===== src/rtl/encoder_speed.sv =====
// ---------------------------------------------------------------------------
// encoder_speed
//   Samples an upstream position counter once per SAMPLE_PERIOD clocks and
//   reports the signed position change (counts per sample period). It corrects
//   the change for counter wrap and saturates it to 16 bits. Each result is
//   held in a valid/ready output register with a sticky overrun flag.
//
//   Optional build macro: ENCODER_SPEED_FILTER_EN
//     When defined, speed is the 4-tap moving average of the corrected deltas.
//     This adds one extra cycle of latency.
//
// Ports
//   clk          in   1   system clock, rising edge
//   rst          in   1   asynchronous active-high reset
//   count        in  16   unsigned position count, synchronous to clk
//   speed        out 16   signed counts per sample period
//   speed_valid  out  1   speed holds an unconsumed result
//   speed_ready  in   1   consumer accepts speed when high with speed_valid
//   overrun      out  1   sticky: a result was overwritten before acceptance
// ---------------------------------------------------------------------------
module encoder_speed #(
  parameter int ENCODER_MAX   = 64000,
  parameter int SAMPLE_PERIOD = 100000
) (
  input  logic               clk,
  input  logic               rst,
  input  logic [15:0]        count,
  output logic signed [15:0] speed,
  output logic               speed_valid,
  input  logic               speed_ready,
  output logic               overrun
);

  typedef enum logic {
    ST_PRIME = 1'b0,
    ST_RUN   = 1'b1
  } state_t;

  localparam logic [23:0]        TIMER_LAST = 24'(SAMPLE_PERIOD - 1);
  localparam logic signed [17:0] HALF_MAX   = 18'(ENCODER_MAX / 2);
  localparam logic signed [17:0] FULL_MAX   = 18'(ENCODER_MAX);

  logic [23:0]        r_timer;
  logic               w_tick;
  state_t             r_state;
  state_t             w_state_nxt;
  logic               w_take;
  logic [15:0]        r_prev;
  logic signed [17:0] w_diff;
  logic signed [17:0] w_corr;
  logic signed [15:0] w_sat;
  logic               w_res_valid;
  logic signed [15:0] w_res_value;
  logic signed [15:0] r_speed;
  logic               r_speed_valid;
  logic               r_overrun;

  assign w_tick = (r_timer == TIMER_LAST);

  // Sample timer: counts 0..SAMPLE_PERIOD-1 and wraps.
  always_ff @(posedge clk or posedge rst) begin
    if (rst) begin
      r_timer <= 24'd0;
    end else if (w_tick) begin
      r_timer <= 24'd0;
    end else begin
      r_timer <= r_timer + 24'd1;
    end
  end

  // State register.
  always_ff @(posedge clk or posedge rst) begin
    if (rst) begin
      r_state <= ST_PRIME;
    end else begin
      r_state <= w_state_nxt;
    end
  end

  // Next state. The PRIME tick only seeds prev. Ticks in RUN produce a delta.
  always_comb begin
    w_state_nxt = r_state;
    w_take      = 1'b0;
    case (r_state)
      ST_PRIME: begin
        if (w_tick) begin
          w_state_nxt = ST_RUN;
        end else begin
          w_state_nxt = ST_PRIME;
        end
      end
      ST_RUN: begin
        w_take = w_tick;
      end
      default: begin
        w_state_nxt = ST_PRIME;
      end
    endcase
  end

  // Previous-sample register, reloaded on every tick.
  always_ff @(posedge clk or posedge rst) begin
    if (rst) begin
      r_prev <= 16'd0;
    end else if (w_tick) begin
      r_prev <= count;
    end else begin
      r_prev <= r_prev;
    end
  end

  // The raw difference uses two guard bits. Even for counts outside
  // 0..ENCODER_MAX-1, the wrap-corrected value cannot overflow.
  assign w_diff = $signed({2'b00, count}) - $signed({2'b00, r_prev});

  // Wrap correction. A jump of more than half the modulus is taken to be a
  // pass through the counter's wrap point.
  always_comb begin
    w_corr = w_diff;
    if (w_diff > HALF_MAX) begin
      w_corr = w_diff - FULL_MAX;
    end else if (w_diff < -HALF_MAX) begin
      w_corr = w_diff + FULL_MAX;
    end else begin
      w_corr = w_diff;
    end
  end

  // Saturate to the 16-bit signed output range.
  always_comb begin
    w_sat = w_corr[15:0];
    if (w_corr > 18'sd32767) begin
      w_sat = 16'sh7FFF;
    end else if (w_corr < -18'sd32768) begin
      w_sat = 16'sh8000;
    end else begin
      w_sat = w_corr[15:0];
    end
  end

`ifdef ENCODER_SPEED_FILTER_EN
  logic signed [15:0] r_hist0;
  logic signed [15:0] r_hist1;
  logic signed [15:0] r_hist2;
  logic signed [15:0] r_hist3;
  logic               r_hist_new;
  logic signed [17:0] w_sum;

  // Delta history shift register. r_hist_new marks the cycle after a shift.
  always_ff @(posedge clk or posedge rst) begin
    if (rst) begin
      r_hist0    <= 16'sd0;
      r_hist1    <= 16'sd0;
      r_hist2    <= 16'sd0;
      r_hist3    <= 16'sd0;
      r_hist_new <= 1'b0;
    end else begin
      r_hist_new <= w_take;
      if (w_take) begin
        r_hist0 <= w_sat;
        r_hist1 <= r_hist0;
        r_hist2 <= r_hist1;
        r_hist3 <= r_hist2;
      end
    end
  end

  assign w_sum = 18'(r_hist0) + 18'(r_hist1) + 18'(r_hist2) + 18'(r_hist3);
  assign w_res_valid = r_hist_new;
  // Taking bits [17:2] of the sum is an arithmetic shift right by 2.
  // The average always fits in 16 bits.
  assign w_res_value = w_sum[17:2];
`else
  assign w_res_valid = w_take;
  assign w_res_value = w_sat;
`endif

  // Output holding register with valid/ready handshake and sticky overrun.
  always_ff @(posedge clk or posedge rst) begin
    if (rst) begin
      r_speed       <= 16'sd0;
      r_speed_valid <= 1'b0;
      r_overrun     <= 1'b0;
    end else if (w_res_valid) begin
      r_speed       <= w_res_value;
      r_speed_valid <= 1'b1;
      if (r_speed_valid && !speed_ready) begin
        r_overrun <= 1'b1;
      end
    end else if (r_speed_valid && speed_ready) begin
      r_speed_valid <= 1'b0;
    end
  end

  assign speed       = r_speed;
  assign speed_valid = r_speed_valid;
  assign overrun     = r_overrun;

endmodule


===== config.mk =====
export PLATFORM = ihp-sg13g2
export DESIGN_NAME = encoder_speed
export DESIGN_NICKNAME = d
export VERILOG_FILES = /design/src/rtl/encoder_speed.sv
export SDC_FILE = /design/constraint.sdc
export NUM_CORES = 1
export LEC_CHECK = 0
export BUFFER_PORTS_ARGS = -buffer_cell sg13g2_buf_1
export CORE_MARGIN = 20
export CORE_UTILIZATION = 54
export CTS_CLUSTER_DIAMETER = 30
export DETAILED_ROUTE_END_ITERATION = 10
export PLACE_DENSITY = 0.83
export SLEW_MARGIN = 25
export SYNTH_ARGS = -nofsm -noshare
export SYNTH_HDL_FRONTEND = slang
export SYNTH_SLANG_ARGS = --single-unit
export TNS_END_PERCENT = 20

===== constraint.sdc =====
create_clock -name clk -period 2.44 [get_ports clk]
set_input_delay 0.122 -clock clk [delete_from_list [all_inputs] [get_ports clk]]
set_output_delay 0.122 -clock clk [all_outputs]
set_load 0.01 [all_outputs]

==> results of run 1 <==
==> repair_timing <==
item                                    4_1_cts  5_1_grt
endpoints found under the hold margin         2        1
resized for setup                             0       12
endpoints found under the setup margin        0        8
setup buffers                                 0       13
hold buffers                                  2        1
==> cell families (layout without fill, tap and decap cells) <==
group / after synthesis / after routing / synth area share
AND/OR/NAND/NOR: 246 / 246 / 0.294
buffers and inverters: 54 / 130 / 0.0773
multiplexers: 18 / 18 / 0.0430
flip-flops: 59 / 59 / 0.379
XOR/XNOR: 40 / 40 / 0.0761
AO/OA/AOI/OAI: 94 / 94 / 0.131
==> worst reg2reg max path, delay by kind of cell (launching register included) <==
family / cells / stage delay [ps]
AOI/OAI and AO/OA: 6 / 860
DFF: 1 / 230
xor gates and xnor gates: 1 / 150
buffers and inverters: 3 / 360
and+or+nand+nor: 5 / 580
==> sequential cells by signal, summed over array words and instances (netlist names) <==
register     flops
r_prev          16
r_state          1
r_timer         24
speed           16
speed_valid      1
overrun          1
==> per-stage QoR <==
step / setup TNS (ps) / cell area [µm²]
CTS: 0 / 8130
floorplan: 0 / 7630
detailed placement: 0 / 7680
global placement: 0 / 7680
finish: 0 / 8300
global route: -133 / 8300
==> final cells by class <==
| type | instances | area share |
|---|---|---|
| clock buffer | 17 | 0.0472 |
| clock inverter | 5 | 0.00328 |
| inverter | 21 | 0.0138 |
| multi-input combinational | 398 | 0.507 |
| sequential | 59 | 0.348 |
| timing repair buffer | 87 | 0.0807 |
==> worst paths after layout <==
check,cells past startpoint,slack [ps],endpoint,from
worst max-delay path,15,110,speed[14]$_DFFE_PP0P_,r_prev[8]$_DFFE_PP0P_
worst min-delay path,3,30,r_prev[2]$_DFFE_PP0P_,count[2]
worst max register to register,15,110,speed[14]$_DFFE_PP0P_,r_prev[8]$_DFFE_PP0P_
worst min register to register,2,280,speed[8]$_DFFE_PP0P_,speed[8]$_DFFE_PP0P_
max in group asynchronous,4,1740,r_timer[11]$_DFF_PP0_,rst
min in group asynchronous,2,180,r_prev[15]$_DFFE_PP0P_,rst
==> power groups by stage <==
stage / Clock (mW) / Sequential (mW) / Combinational, mW
3_3_place_gp: 0 / 1.29 / 0.178
5_1_grt: 0.839 / 1.28 / 0.218
2_1_floorplan: 0 / 1.29 / 0.146
4_1_cts: 0.802 / 1.28 / 0.186
6_report: 0.785 / 1.28 / 0.198
3_5_place_dp: 0 / 1.29 / 0.183
==> cells in the mapped netlist, types with 2 or more instances <==
| master | number |
|---|---|
| a21o_1 | 13 |
| a21oi_1 | 22 |
| a21oi_2 | 2 |
| a221oi_1 | 11 |
| a22oi_1 | 13 |
| and2_1 | 13 |
| and3_1 | 5 |
| and4_1 | 2 |
| buf_1 | 10 |
| buf_2 | 8 |
| buf_4 | 5 |
| buf_8 | 9 |
| dfrbpq_1 | 59 |
| inv_1 | 21 |
| mux2_1 | 17 |
| nand2_1 | 48 |
| nand2b_1 | 21 |
| nand3_1 | 32 |
| nand3b_1 | 2 |
| nand4_1 | 16 |
| nor2_1 | 37 |
| nor2b_1 | 17 |
| nor3_1 | 18 |
| nor4_1 | 11 |
| o21ai_1 | 32 |
| or2_1 | 9 |
| or3_1 | 2 |
| or3_2 | 3 |
| or4_1 | 2 |
| xnor2_1 | 25 |
| xor2_1 | 15 |
==> metal layers <==
layer,part of all wire,global-route usage,vias up
Metal5,0,0,-
Metal4,0.044,0.00161,0
Metal3,0.41,0.110,120
Metal2,0.54,0.186,1703
Metal1,-,-,1978
==> results.md, run 1 <==
- Outcome: complete, but fails checks
- Failing checks: max-fanout violations
- Period minus WS final: 2330 ps
- Synth Instances: 511
- WS Path Type: flop to flop
- Tightest Pin Transition: 327 ps
- Slowest CP cell: dfrbpq_1
- Routed WL: 13400 µm
- Placement-stage worst setup slack: 69.8 ps
- Top-area cell type share of the netlist area: 0.379
- Clock Skews: 5.92 ps
- Tap cells: 0
- Area Overhead vs Synth: 8.68%
- Crit. End Element: flop
- Synthesis-stage register bit count: 59
- Final worst setup slack: 110 ps
- # clock sinks: 59
- Finished Core Util: 0.617
- Initial cell density of the core: 0.568
- Max cap viols: 0
- Synth Flop Type: dfrbpq_1
- H-tree Lvls: 4
- Ant. Diodes: 0
- Largest cells by area after synthesis: dfrbpq_1 (38%), xnor2_1 (4.8%), nand2_1 (4.6%)
- # IOs: 37
- Largest net degree at the start of global routing: 17
- Layout Nets: 603
- Cell family with most CP delay: compound AO/OA/AOI/OAI gates
- Area of the multi-input gates: 4200 µm²
- 1st-iter DRT viols: 239
- Net Sw Frac: 0.181
- Register clock-pin slew on the reported worst setup and hold paths: 40 ps
- Die X: 159 µm
- Clk pwr share: 0.347
- Final ANT Viol Nets: 0
- PwrDens: 272 nW/µm²
- Cell area after synthesis: 7630 µm²
- Row cnt: 30
- Share of layout cells above drive strength 1: 0.0801
- CP cell instances: xor2_1 -> nor3_2 -> a21oi_2 -> o21ai_1 -> a221oi_1 -> o21ai_1 -> buf_2 -> buf_1 -> a21o_2 -> and4_2 -> nor2_2 -> buf_1 -> nand4_1 -> nand3_1 -> a221oi_1
- Power share of the combinational group: 0.088
- Ys Warns: 1
- Flop pwr share: 0.565
- DR vias: 3801
- Final worst path period share: 0.955
- Total global routing overflow: 0
- DIE AREA: 25200 µm²
- Clk root buf: buf_4
- Max incr delay on CP: 230 ps
- Wire per inst: 22.9 µm
- Buffers on Ports: 36
- Yosys cell types: 42
- Hold crit path type: input port to flop
- CTS buffer count: 17
- Worst-skew pair later-pin latency: 330 ps
- Metal3 Wirelength: 5570 µm
- Placed cells: 549
- Critical-path maximum fanout: 7
- Worst path bufs/invs: 3
- Total power: 2.26 mW
- Vert. Die Dim: 159 µm
- TritonCTS clock tree: built
- DR WL Metal4: 597 µm
- Last weighted congestion value of the routability-driven placer: 0.496
- Post-DP HPWL: 10400 µm
- Metal2 WL: 7270 µm
- Area of all sequential standard cells: 2890 µm²
- Max-fanout violation count: 1
- Drt pass-1 iters: 4
- Total track usage: 0.0721
- Area leader, netlist: dfrbpq_1
- Mean Syn Cell Area: 14.9 µm²
- Fmax: 0.429 GHz
- Initial antenna violation count: 0
- Sw power: 410 µW
- Placeable Area: 13400 µm²
- Synthesized net count: 530
- Most common cell after layout, fill and taps aside: buf_1
- Max-slew violation count: 0
- Non-filler instance count after layout: 587
- Vias in the first global route: 3667
- Final setup viols: 0
- Most frequent cells in the layout: buf_1 (78), dfrbpq_1 (59), nand2_1 (48)
- Post-synthesis sequential area ratio: 0.379
- Slew margin rel.: 0.870
- Filler Cell Count: 704
- Remaining DRCs: 0
- Worst VDD drop: 0.00346 V
- Crit path required time: 2630 ps
- Final Hold Fails: 0
- Vias per cell: 6.48
- Clock tree buffer depth: 2
- First-pass GRT wire length: 21800 µm
- Critical Path Source Type: flop
- Internal power: 1.85 mW
- WP data arrival: 2520 ps
- Leakage power: 369 nW
- Min Hold Slack: 25.3 ps
Power figures use the tool's default switching activity.
==> inputs of run 2 (changes only) <==
--- a/config.mk
+++ b/config.mk
@@ -6,11 +6,13 @@
 export NUM_CORES = 1
 export LEC_CHECK = 0
 export BUFFER_PORTS_ARGS = -buffer_cell sg13g2_buf_1
+export CELL_PAD_IN_SITES_DETAIL_PLACEMENT = 1
+export CELL_PAD_IN_SITES_GLOBAL_PLACEMENT = 2
 export CORE_MARGIN = 20
-export CORE_UTILIZATION = 54
+export CORE_UTILIZATION = 40
 export CTS_CLUSTER_DIAMETER = 30
 export DETAILED_ROUTE_END_ITERATION = 10
-export PLACE_DENSITY = 0.83
+export PLACE_DENSITY = 0.91
 export SLEW_MARGIN = 25
 export SYNTH_ARGS = -nofsm -noshare
 export SYNTH_HDL_FRONTEND = slang
==> results.md, run 2 (synthesized netlist as in run 1, its figures left out) <==
- Final worst path period share: 0.957 (was 0.955)
- Largest net degree at the start of global routing: 17 (unchanged)
- Filler Cell Count: 1314 (was 704)
- Tightest Pin Transition: 396 ps (was 327 ps)
- Tap cells: 0 (unchanged)
- Crit. End Element: flop (unchanged)
- Max-fanout violation count: 1 (unchanged)
- DR vias: 3867 (was 3801)
- 1st-iter DRT viols: 225 (was 239)
- Most common cell after layout, fill and taps aside: buf_1 (unchanged)
- First-pass GRT wire length: 25200 µm (was 21800 µm)
- PwrDens: 272 nW/µm² (about the same)
- Vias per cell: 6.46 (was 6.48)
- Fmax: 0.428 GHz (was 0.429 GHz)
- Finished Core Util: 0.460 (was 0.617)
- Worst path bufs/invs: 2 (was 3)
- WP data arrival: 2540 ps (was 2520 ps)
- Failing checks: max-fanout violations (unchanged)
- Power share of the combinational group: 0.091 (was 0.088)
- CP cell instances: xor2_1 -> nor3_2 -> a21oi_2 -> o21ai_1 -> a221oi_1 -> buf_1 -> or3_1 -> a221oi_1 -> or3_1 -> and3_1 -> a21o_2 -> buf_2 -> nand4_1 -> nand3_1 (was xor2_1 -> nor3_2 -> a21oi_2 -> o21ai_1 -> a221oi_1 -> o21ai_1 -> buf_2 -> buf_1 -> a21o_2 -> and4_2 -> nor2_2 -> buf_1 -> nand4_1 -> nand3_1 -> a221oi_1)
- # clock sinks: 59 (unchanged)
- Drt pass-1 iters: 4 (unchanged)
- Setup total negative slack: 0 ps (unchanged)
- Slowest CP cell: dfrbpq_2 (was dfrbpq_1)
- Max cap viols: 0 (unchanged)
- Routed WL: 15700 µm (was 13400 µm)
- Initial cell density of the core: 0.419 (was 0.568)
- Area Overhead vs Synth: 9.79% (was 8.68%)
- # IOs: 37 (unchanged)
- Period minus WS final: 2330 ps (about the same)
- Outcome: complete, but fails checks (unchanged)
- Max reg flops: 24 (unchanged)
- TritonCTS clock tree: built (unchanged)
- Buffers on Ports: 36 (unchanged)
- Ant. Diodes: 0 (unchanged)
- Total track usage: 0.0687 (was 0.0721)
- Layout Nets: 615 (was 603)
- Flop pwr share: 0.560 (was 0.565)
- Remaining DRCs: 0 (unchanged)
- Worst VDD drop: 0.00466 V (was 0.00346 V)
- Final ANT Viol Nets: 0 (unchanged)
- Cell family with most CP delay: compound AO/OA/AOI/OAI gates (unchanged)
- Max incr delay on CP: 210 ps (was 230 ps)
- Largest Register: r_timer (unchanged)
- Slew margin rel.: 0.842 (was 0.870)
- H-tree Lvls: 4 (unchanged)
- Crit path required time: 2650 ps (was 2630 ps)
- Wire per inst: 26.3 µm (was 22.9 µm)
- Clock Skews: 7.69 ps (was 5.92 ps)
- Last weighted congestion value of the routability-driven placer: 0.469 (was 0.496)
- Final Hold Fails: 0 (unchanged)
- Sw power: 429 µW (was 410 µW)
- Placed cells: 556 (was 549)
- Vias in the first global route: 4050 (was 3667)
- Net Sw Frac: 0.188 (was 0.181)
- Vert. Die Dim: 178 µm (was 159 µm)
- Share of layout cells above drive strength 1: 0.0835 (was 0.0801)
- WS Path Type: flop to flop (unchanged)
- Critical-path maximum fanout: 6 (was 7)
- Leakage power: 593 nW (was 369 nW)
- Clk pwr share: 0.349 (was 0.347)
- Non-filler instance count after layout: 599 (was 587)
- RSZ-0062 raised after global routing: yes
- Critical Path Source Type: flop (unchanged)
- Post-DP HPWL: 12200 µm (was 10400 µm)
- Register clock-pin slew on the reported worst setup and hold paths: 40 ps (about the same)
- Total global routing overflow: 0 (unchanged)
- Internal power: 1.85 mW (about the same)
- Clock tree buffer depth: 2 (unchanged)
- Worst-skew pair later-pin latency: 330 ps (about the same)
- Die X: 178 µm (was 159 µm)
- Final setup viols: 0 (unchanged)
- Most frequent cells in the layout: buf_1 (91), dfrbpq_1 (55), nand2_1 (48) (was buf_1 (78), dfrbpq_1 (59), nand2_1 (48))
- CTS buffer count: 17 (unchanged)
- Row cnt: 35 (was 30)
- DIE AREA: 31700 µm² (was 25200 µm²)
- Clk root buf: buf_4 (unchanged)
- Placeable Area: 18200 µm² (was 13400 µm²)
- Hold crit path type: input port to flop (unchanged)
- Max-slew violation count: 0 (unchanged)
- Initial antenna violation count: 0 (unchanged)
## run 2: changes by cell type in the layout (fill, tap and decap cells not counted), moves of 2 or more
cell,change
buf_1,+13
dfrbpq_1,-4
dfrbpq_2,+4
nor2_1,+2
nor2_2,-2
nor2b_1,+2
nor2b_2,-2
## run 2: routing by layer
metal | global-route usage | wire (µm) | vias to the layer above
Metal1 | - | - | 2001
Metal2 | 0.181 | 8710 | 1803
Metal3 | 0.103 | 6650 | 59
Metal4 | 0 | 365 | 4
Metal5 | 0 | 5 | -
## run 2: path summary, 6_finish.rpt
path                            slack, ps             startpoint                endpoint  depth (start not counted)
worst max-delay path                  110  r_prev[7]$_DFFE_PP0P_   speed[15]$_DFFE_PP0P_                         14
worst min-delay path                   20               count[5]   r_prev[5]$_DFFE_PP0P_                          2
worst max register to register        110  r_prev[7]$_DFFE_PP0P_   speed[15]$_DFFE_PP0P_                         14
worst min register to register        280   r_timer[3]$_DFF_PP0_    r_timer[3]$_DFF_PP0_                          1
max in group asynchronous            1570                    rst  r_prev[10]$_DFFE_PP0P_                          5
min in group asynchronous             120                    rst    r_timer[3]$_DFF_PP0_                          2
## run 2: cell type report
type,instances,area (µm²),area share
multi-input combinational,398,4200,0.501
sequential,59,2900,0.346
timing repair buffer,99,748,0.0892
clock buffer,17,392,0.0468
inverter,21,114,0.0136
clock inverter,5,27.2,0.00325
## run 2: per-stage QoR
stage          setup slack [ps]  cell area, µm²  hold WS (ps)  total power, mW
6_report                    105            8380          18.6             2.28
3_5_place_dp              -66.0            7720           270             1.48
4_1_cts                   -4.82            8190          3.48             2.29
5_1_grt                   -67.4            8380          2.94             2.37
3_3_place_gp               54.0            7720           267             1.48
2_1_floorplan               296            7630           218             1.44
## run 2: what timing repair did
| item | CTS | global route |
|---|---|---|
| hold endpoints to repair | 2 | 1 |
| resized for setup | 1 | 14 |
| setup buffers | 2 | 17 |
| endpoints found under the setup margin | 6 | 7 |
| hold buffers | 1 | 1 |
| gates cloned | 0 | 0 |
| pin swaps | 1 | 12 |
## run 2: worst reg2reg max path, stage delays in order (launching register included)
cell	delay, ps
dfrbpq_2	210
xor2_1	130
nor3_2	190
a21oi_2	120
o21ai_1	180
a221oi_1	190
buf_1	120
or3_1	160
a221oi_1	200
or3_1	140
and3_1	130
a21o_2	140
buf_2	120
nand4_1	120
nand3_1	70
## run 2: power groups by stage
stage                     combinational (mW)  sequential [mW]  clock [mW]
after floorplan                        0.146             1.29           0
after global placement                 0.188             1.29           0
after detailed placement               0.194             1.29           0
after CTS                              0.197             1.28       0.818
after global routing                   0.231             1.28       0.867
final                                  0.207             1.28       0.797
==> inputs of run 3 (changes only) <==
--- a/config.mk
+++ b/config.mk
@@ -8,6 +8,7 @@
 export BUFFER_PORTS_ARGS = -buffer_cell sg13g2_buf_1
 export CELL_PAD_IN_SITES_DETAIL_PLACEMENT = 1
 export CELL_PAD_IN_SITES_GLOBAL_PLACEMENT = 2
+export CORE_ASPECT_RATIO = 0.75
 export CORE_MARGIN = 20
 export CORE_UTILIZATION = 40
 export CTS_CLUSTER_DIAMETER = 30
==> results.md, run 3 (synthesized netlist as in run 1, its figures left out) <==
- Final ANT Viol Nets: 0 (unchanged)
- Sw power: 526 µW (was 429 µW)
- Filler Cell Count: 1256 (was 1314)
- Placement-stage worst setup slack: 6.78 ps (was -66.0 ps)
- Metal4 usage: 0 (unchanged)
- Vias in the first global route: 4127 (was 4050)
- Net Sw Frac: 0.183 (was 0.188)
- Crit path launch: r_prev[7]$_DFFE_PP0P_ (unchanged)
- PwrDens: 329 nW/µm² (was 272 nW/µm²)
- Max cap viols: 0 (unchanged)
- Placeable Area: 18000 µm² (was 18200 µm²)
- Most common cell after layout, fill and taps aside: buf_1 (unchanged)
- Clock tree buffer depth: 2 (unchanged)
- Buffers on Ports: 36 (unchanged)
- Critical-path maximum fanout: 8 (was 6)
- Final setup viols: 0 (unchanged)
- Leakage power: 571 nW (was 593 nW)
- Tap cells: 0 (unchanged)
- Period minus WS final: 2340 ps (was 2330 ps)
- TritonCTS clock tree: built (unchanged)
- Global routing usage on Metal2: 0.164 (was 0.181)
- Clock Skews: 4.19 ps (was 7.69 ps)
- H-tree Lvls: 4 (unchanged)
- Total track usage: 0.0694 (was 0.0687)
- Setup total negative slack: 0 ps (unchanged)
- R2r endpoint: speed[11]$_DFFE_PP0P_ (was speed[15]$_DFFE_PP0P_)
- CP Capture Point: speed[11]$_DFFE_PP0P_ (was speed[15]$_DFFE_PP0P_)
- Row cnt: 30 (was 35)
- Worst-skew pair later-pin latency: 290 ps (was 330 ps)
- Wire per inst: 26.8 µm (was 26.3 µm)
- Clk root buf: buf_8 (was buf_4)
- DR vias: 3877 (was 3867)
- Placed cells: 556 (unchanged)
- Worst reg2reg path depth: 14 (unchanged)
- Min Hold Slack: 32.1 ps (was 18.6 ps)
- Final worst path period share: 0.960 (was 0.957)
- # IOs: 37 (unchanged)
- Register clock-pin slew on the reported worst setup and hold paths: 30 ps (was 40 ps)
- Clk pwr share: 0.480 (was 0.349)
- DIE AREA: 31800 µm² (was 31700 µm²)
- Remaining DRCs: 0 (unchanged)
- Drt pass-1 iters: 4 (unchanged)
- Crit path required time: 2590 ps (was 2650 ps)
- Hold crit path type: input port to flop (unchanged)
- Largest Register: r_timer (unchanged)
- Layout Nets: 617 (was 615)
- Power share of the combinational group: 0.075 (was 0.091)
- Failing checks: max-fanout violations (unchanged)
- Max-slew violation count: 0 (unchanged)
- Area Overhead vs Synth: 14.4% (was 9.79%)
- WP data arrival: 2490 ps (was 2540 ps)
- CTS buffer count: 17 (unchanged)
- Hold-fix buffers, CTS: 0 (was 1)
- 1st-iter DRT viols: 208 (was 225)
- Final worst setup slack: 98.6 ps (was 105 ps)
- Vias per cell: 6.45 (was 6.46)
- Finished Cell Area: 8730 µm² (was 8380 µm²)
- Slew margin rel.: 0.871 (was 0.842)
- Initial cell density of the core: 0.424 (was 0.419)
- Total global routing overflow: 0 (unchanged)
- Initial antenna violation count: 0 (unchanged)
- Metal3 Use GR: 0.118 (was 0.103)
- Most frequent cells in the layout: buf_1 (93), dfrbpq_1 (57), nand2_1 (48) (was buf_1 (91), dfrbpq_1 (55), nand2_1 (48))
- Flop pwr share: 0.446 (was 0.560)
- Outcome: complete, but fails checks (unchanged)
- # clock sinks: 59 (unchanged)
- Max reg flops: 24 (unchanged)
- Die X: 200 µm (was 178 µm)
- Area post-placement: 7730 µm² (was 7720 µm²)
- Ant. Diodes: 0 (unchanged)
- Largest net degree at the start of global routing: 17 (unchanged)
- Worst flop-to-flop path startpoint: r_prev[7]$_DFFE_PP0P_ (unchanged)
- Post-DP HPWL: 12500 µm (was 12200 µm)
- Total power: 2.87 mW (was 2.28 mW)
- Max-fanout violation count: 1 (unchanged)
- First-pass GRT wire length: 25900 µm (was 25200 µm)
- Worst VDD drop: 0.00639 V (was 0.00466 V)
- Vert. Die Dim: 160 µm (was 178 µm)
- Non-filler instance count after layout: 601 (was 599)
- Share of layout cells above drive strength 1: 0.0799 (was 0.0835)
- Last weighted congestion value of the routability-driven placer: 0.475 (was 0.469)
- Crit. End Element: flop (unchanged)
- Routed WL: 16100 µm (was 15700 µm)
- Finished Core Util: 0.485 (was 0.460)
- Tightest Pin Transition: 324 ps (was 396 ps)
- Final Hold Fails: 0 (unchanged)
- Fmax: 0.427 GHz (was 0.428 GHz)
- WS Path Type: flop to flop (unchanged)
- R2r setup slk: 100 ps (was 110 ps)
- Internal power: 2.34 mW (was 1.85 mW)
- GRT busiest layer: Metal2 (unchanged)
- Critical Path Source Type: flop (unchanged)
## run 3: layout make-up
cell class	instances	area [µm²]	area share
multi-input cells	398	4190	0.479
flip-flops and latches	59	2890	0.331
repair buffers	101	762	0.0873
clock buffers	17	749	0.0858
inverters	21	114	0.0131
clock inverters	5	27.2	0.00312
## run 3: critical path, stage by stage, from the launching register on
cell and delay (ps):
dfrbpq_2 220, xor2_1 140, nor3_2 170, a21oi_2 110
o21ai_1 170, a221oi_1 140, buf_2 150, or3_1 170
a221oi_1 190, or3_1 150, and3_1 130, a21o_2 150
buf_1 100, nand3_1 90, a221oi_1 140
## run 3: how the worst min path moves through the flow
stage                         start                      end  slack (ps)  cells past startpoint
2_1_floorplan             count[10]   r_prev[10]$_DFFE_PP0P_         220                      2
3_3_place_gp   r_timer[4]$_DFF_PP0_     r_timer[4]$_DFF_PP0_         270                      1
3_5_place_dp   r_timer[4]$_DFF_PP0_     r_timer[4]$_DFF_PP0_         270                      1
4_1_cts                 speed_ready  speed_valid$_DFFE_PP0P_          10                      3
5_1_grt                 speed_ready  speed_valid$_DFFE_PP0P_          20                      3
6_report                speed_ready  speed_valid$_DFFE_PP0P_          30                      3
## run 3: timing repair
| item | CTS | global route |
|---|---|---|
| endpoints found under the setup margin | 3 | 8 |
| gates resized for setup | 0 | 12 |
| pin swaps | 2 | 19 |
| setup buffers | 0 | 23 |
## run 3: per-layer routing
metal | vias up | routed length, µm
Metal1 | 2008 | -
Metal2 | 1831 | 8320
Metal3 | 36 | 7560
Metal4 | 2 | 199
Metal5 | - | 42
## run 3: power groups by stage
stage | sequential (mW) | combinational [mW] | clock (mW)
floorplan | 1.29 | 0.146 | 0
global placement | 1.29 | 0.189 | 0
detailed placement | 1.29 | 0.196 | 0
CTS | 1.28 | 0.198 | 1.40
global route | 1.28 | 0.236 | 1.44
finish | 1.28 | 0.215 | 1.38
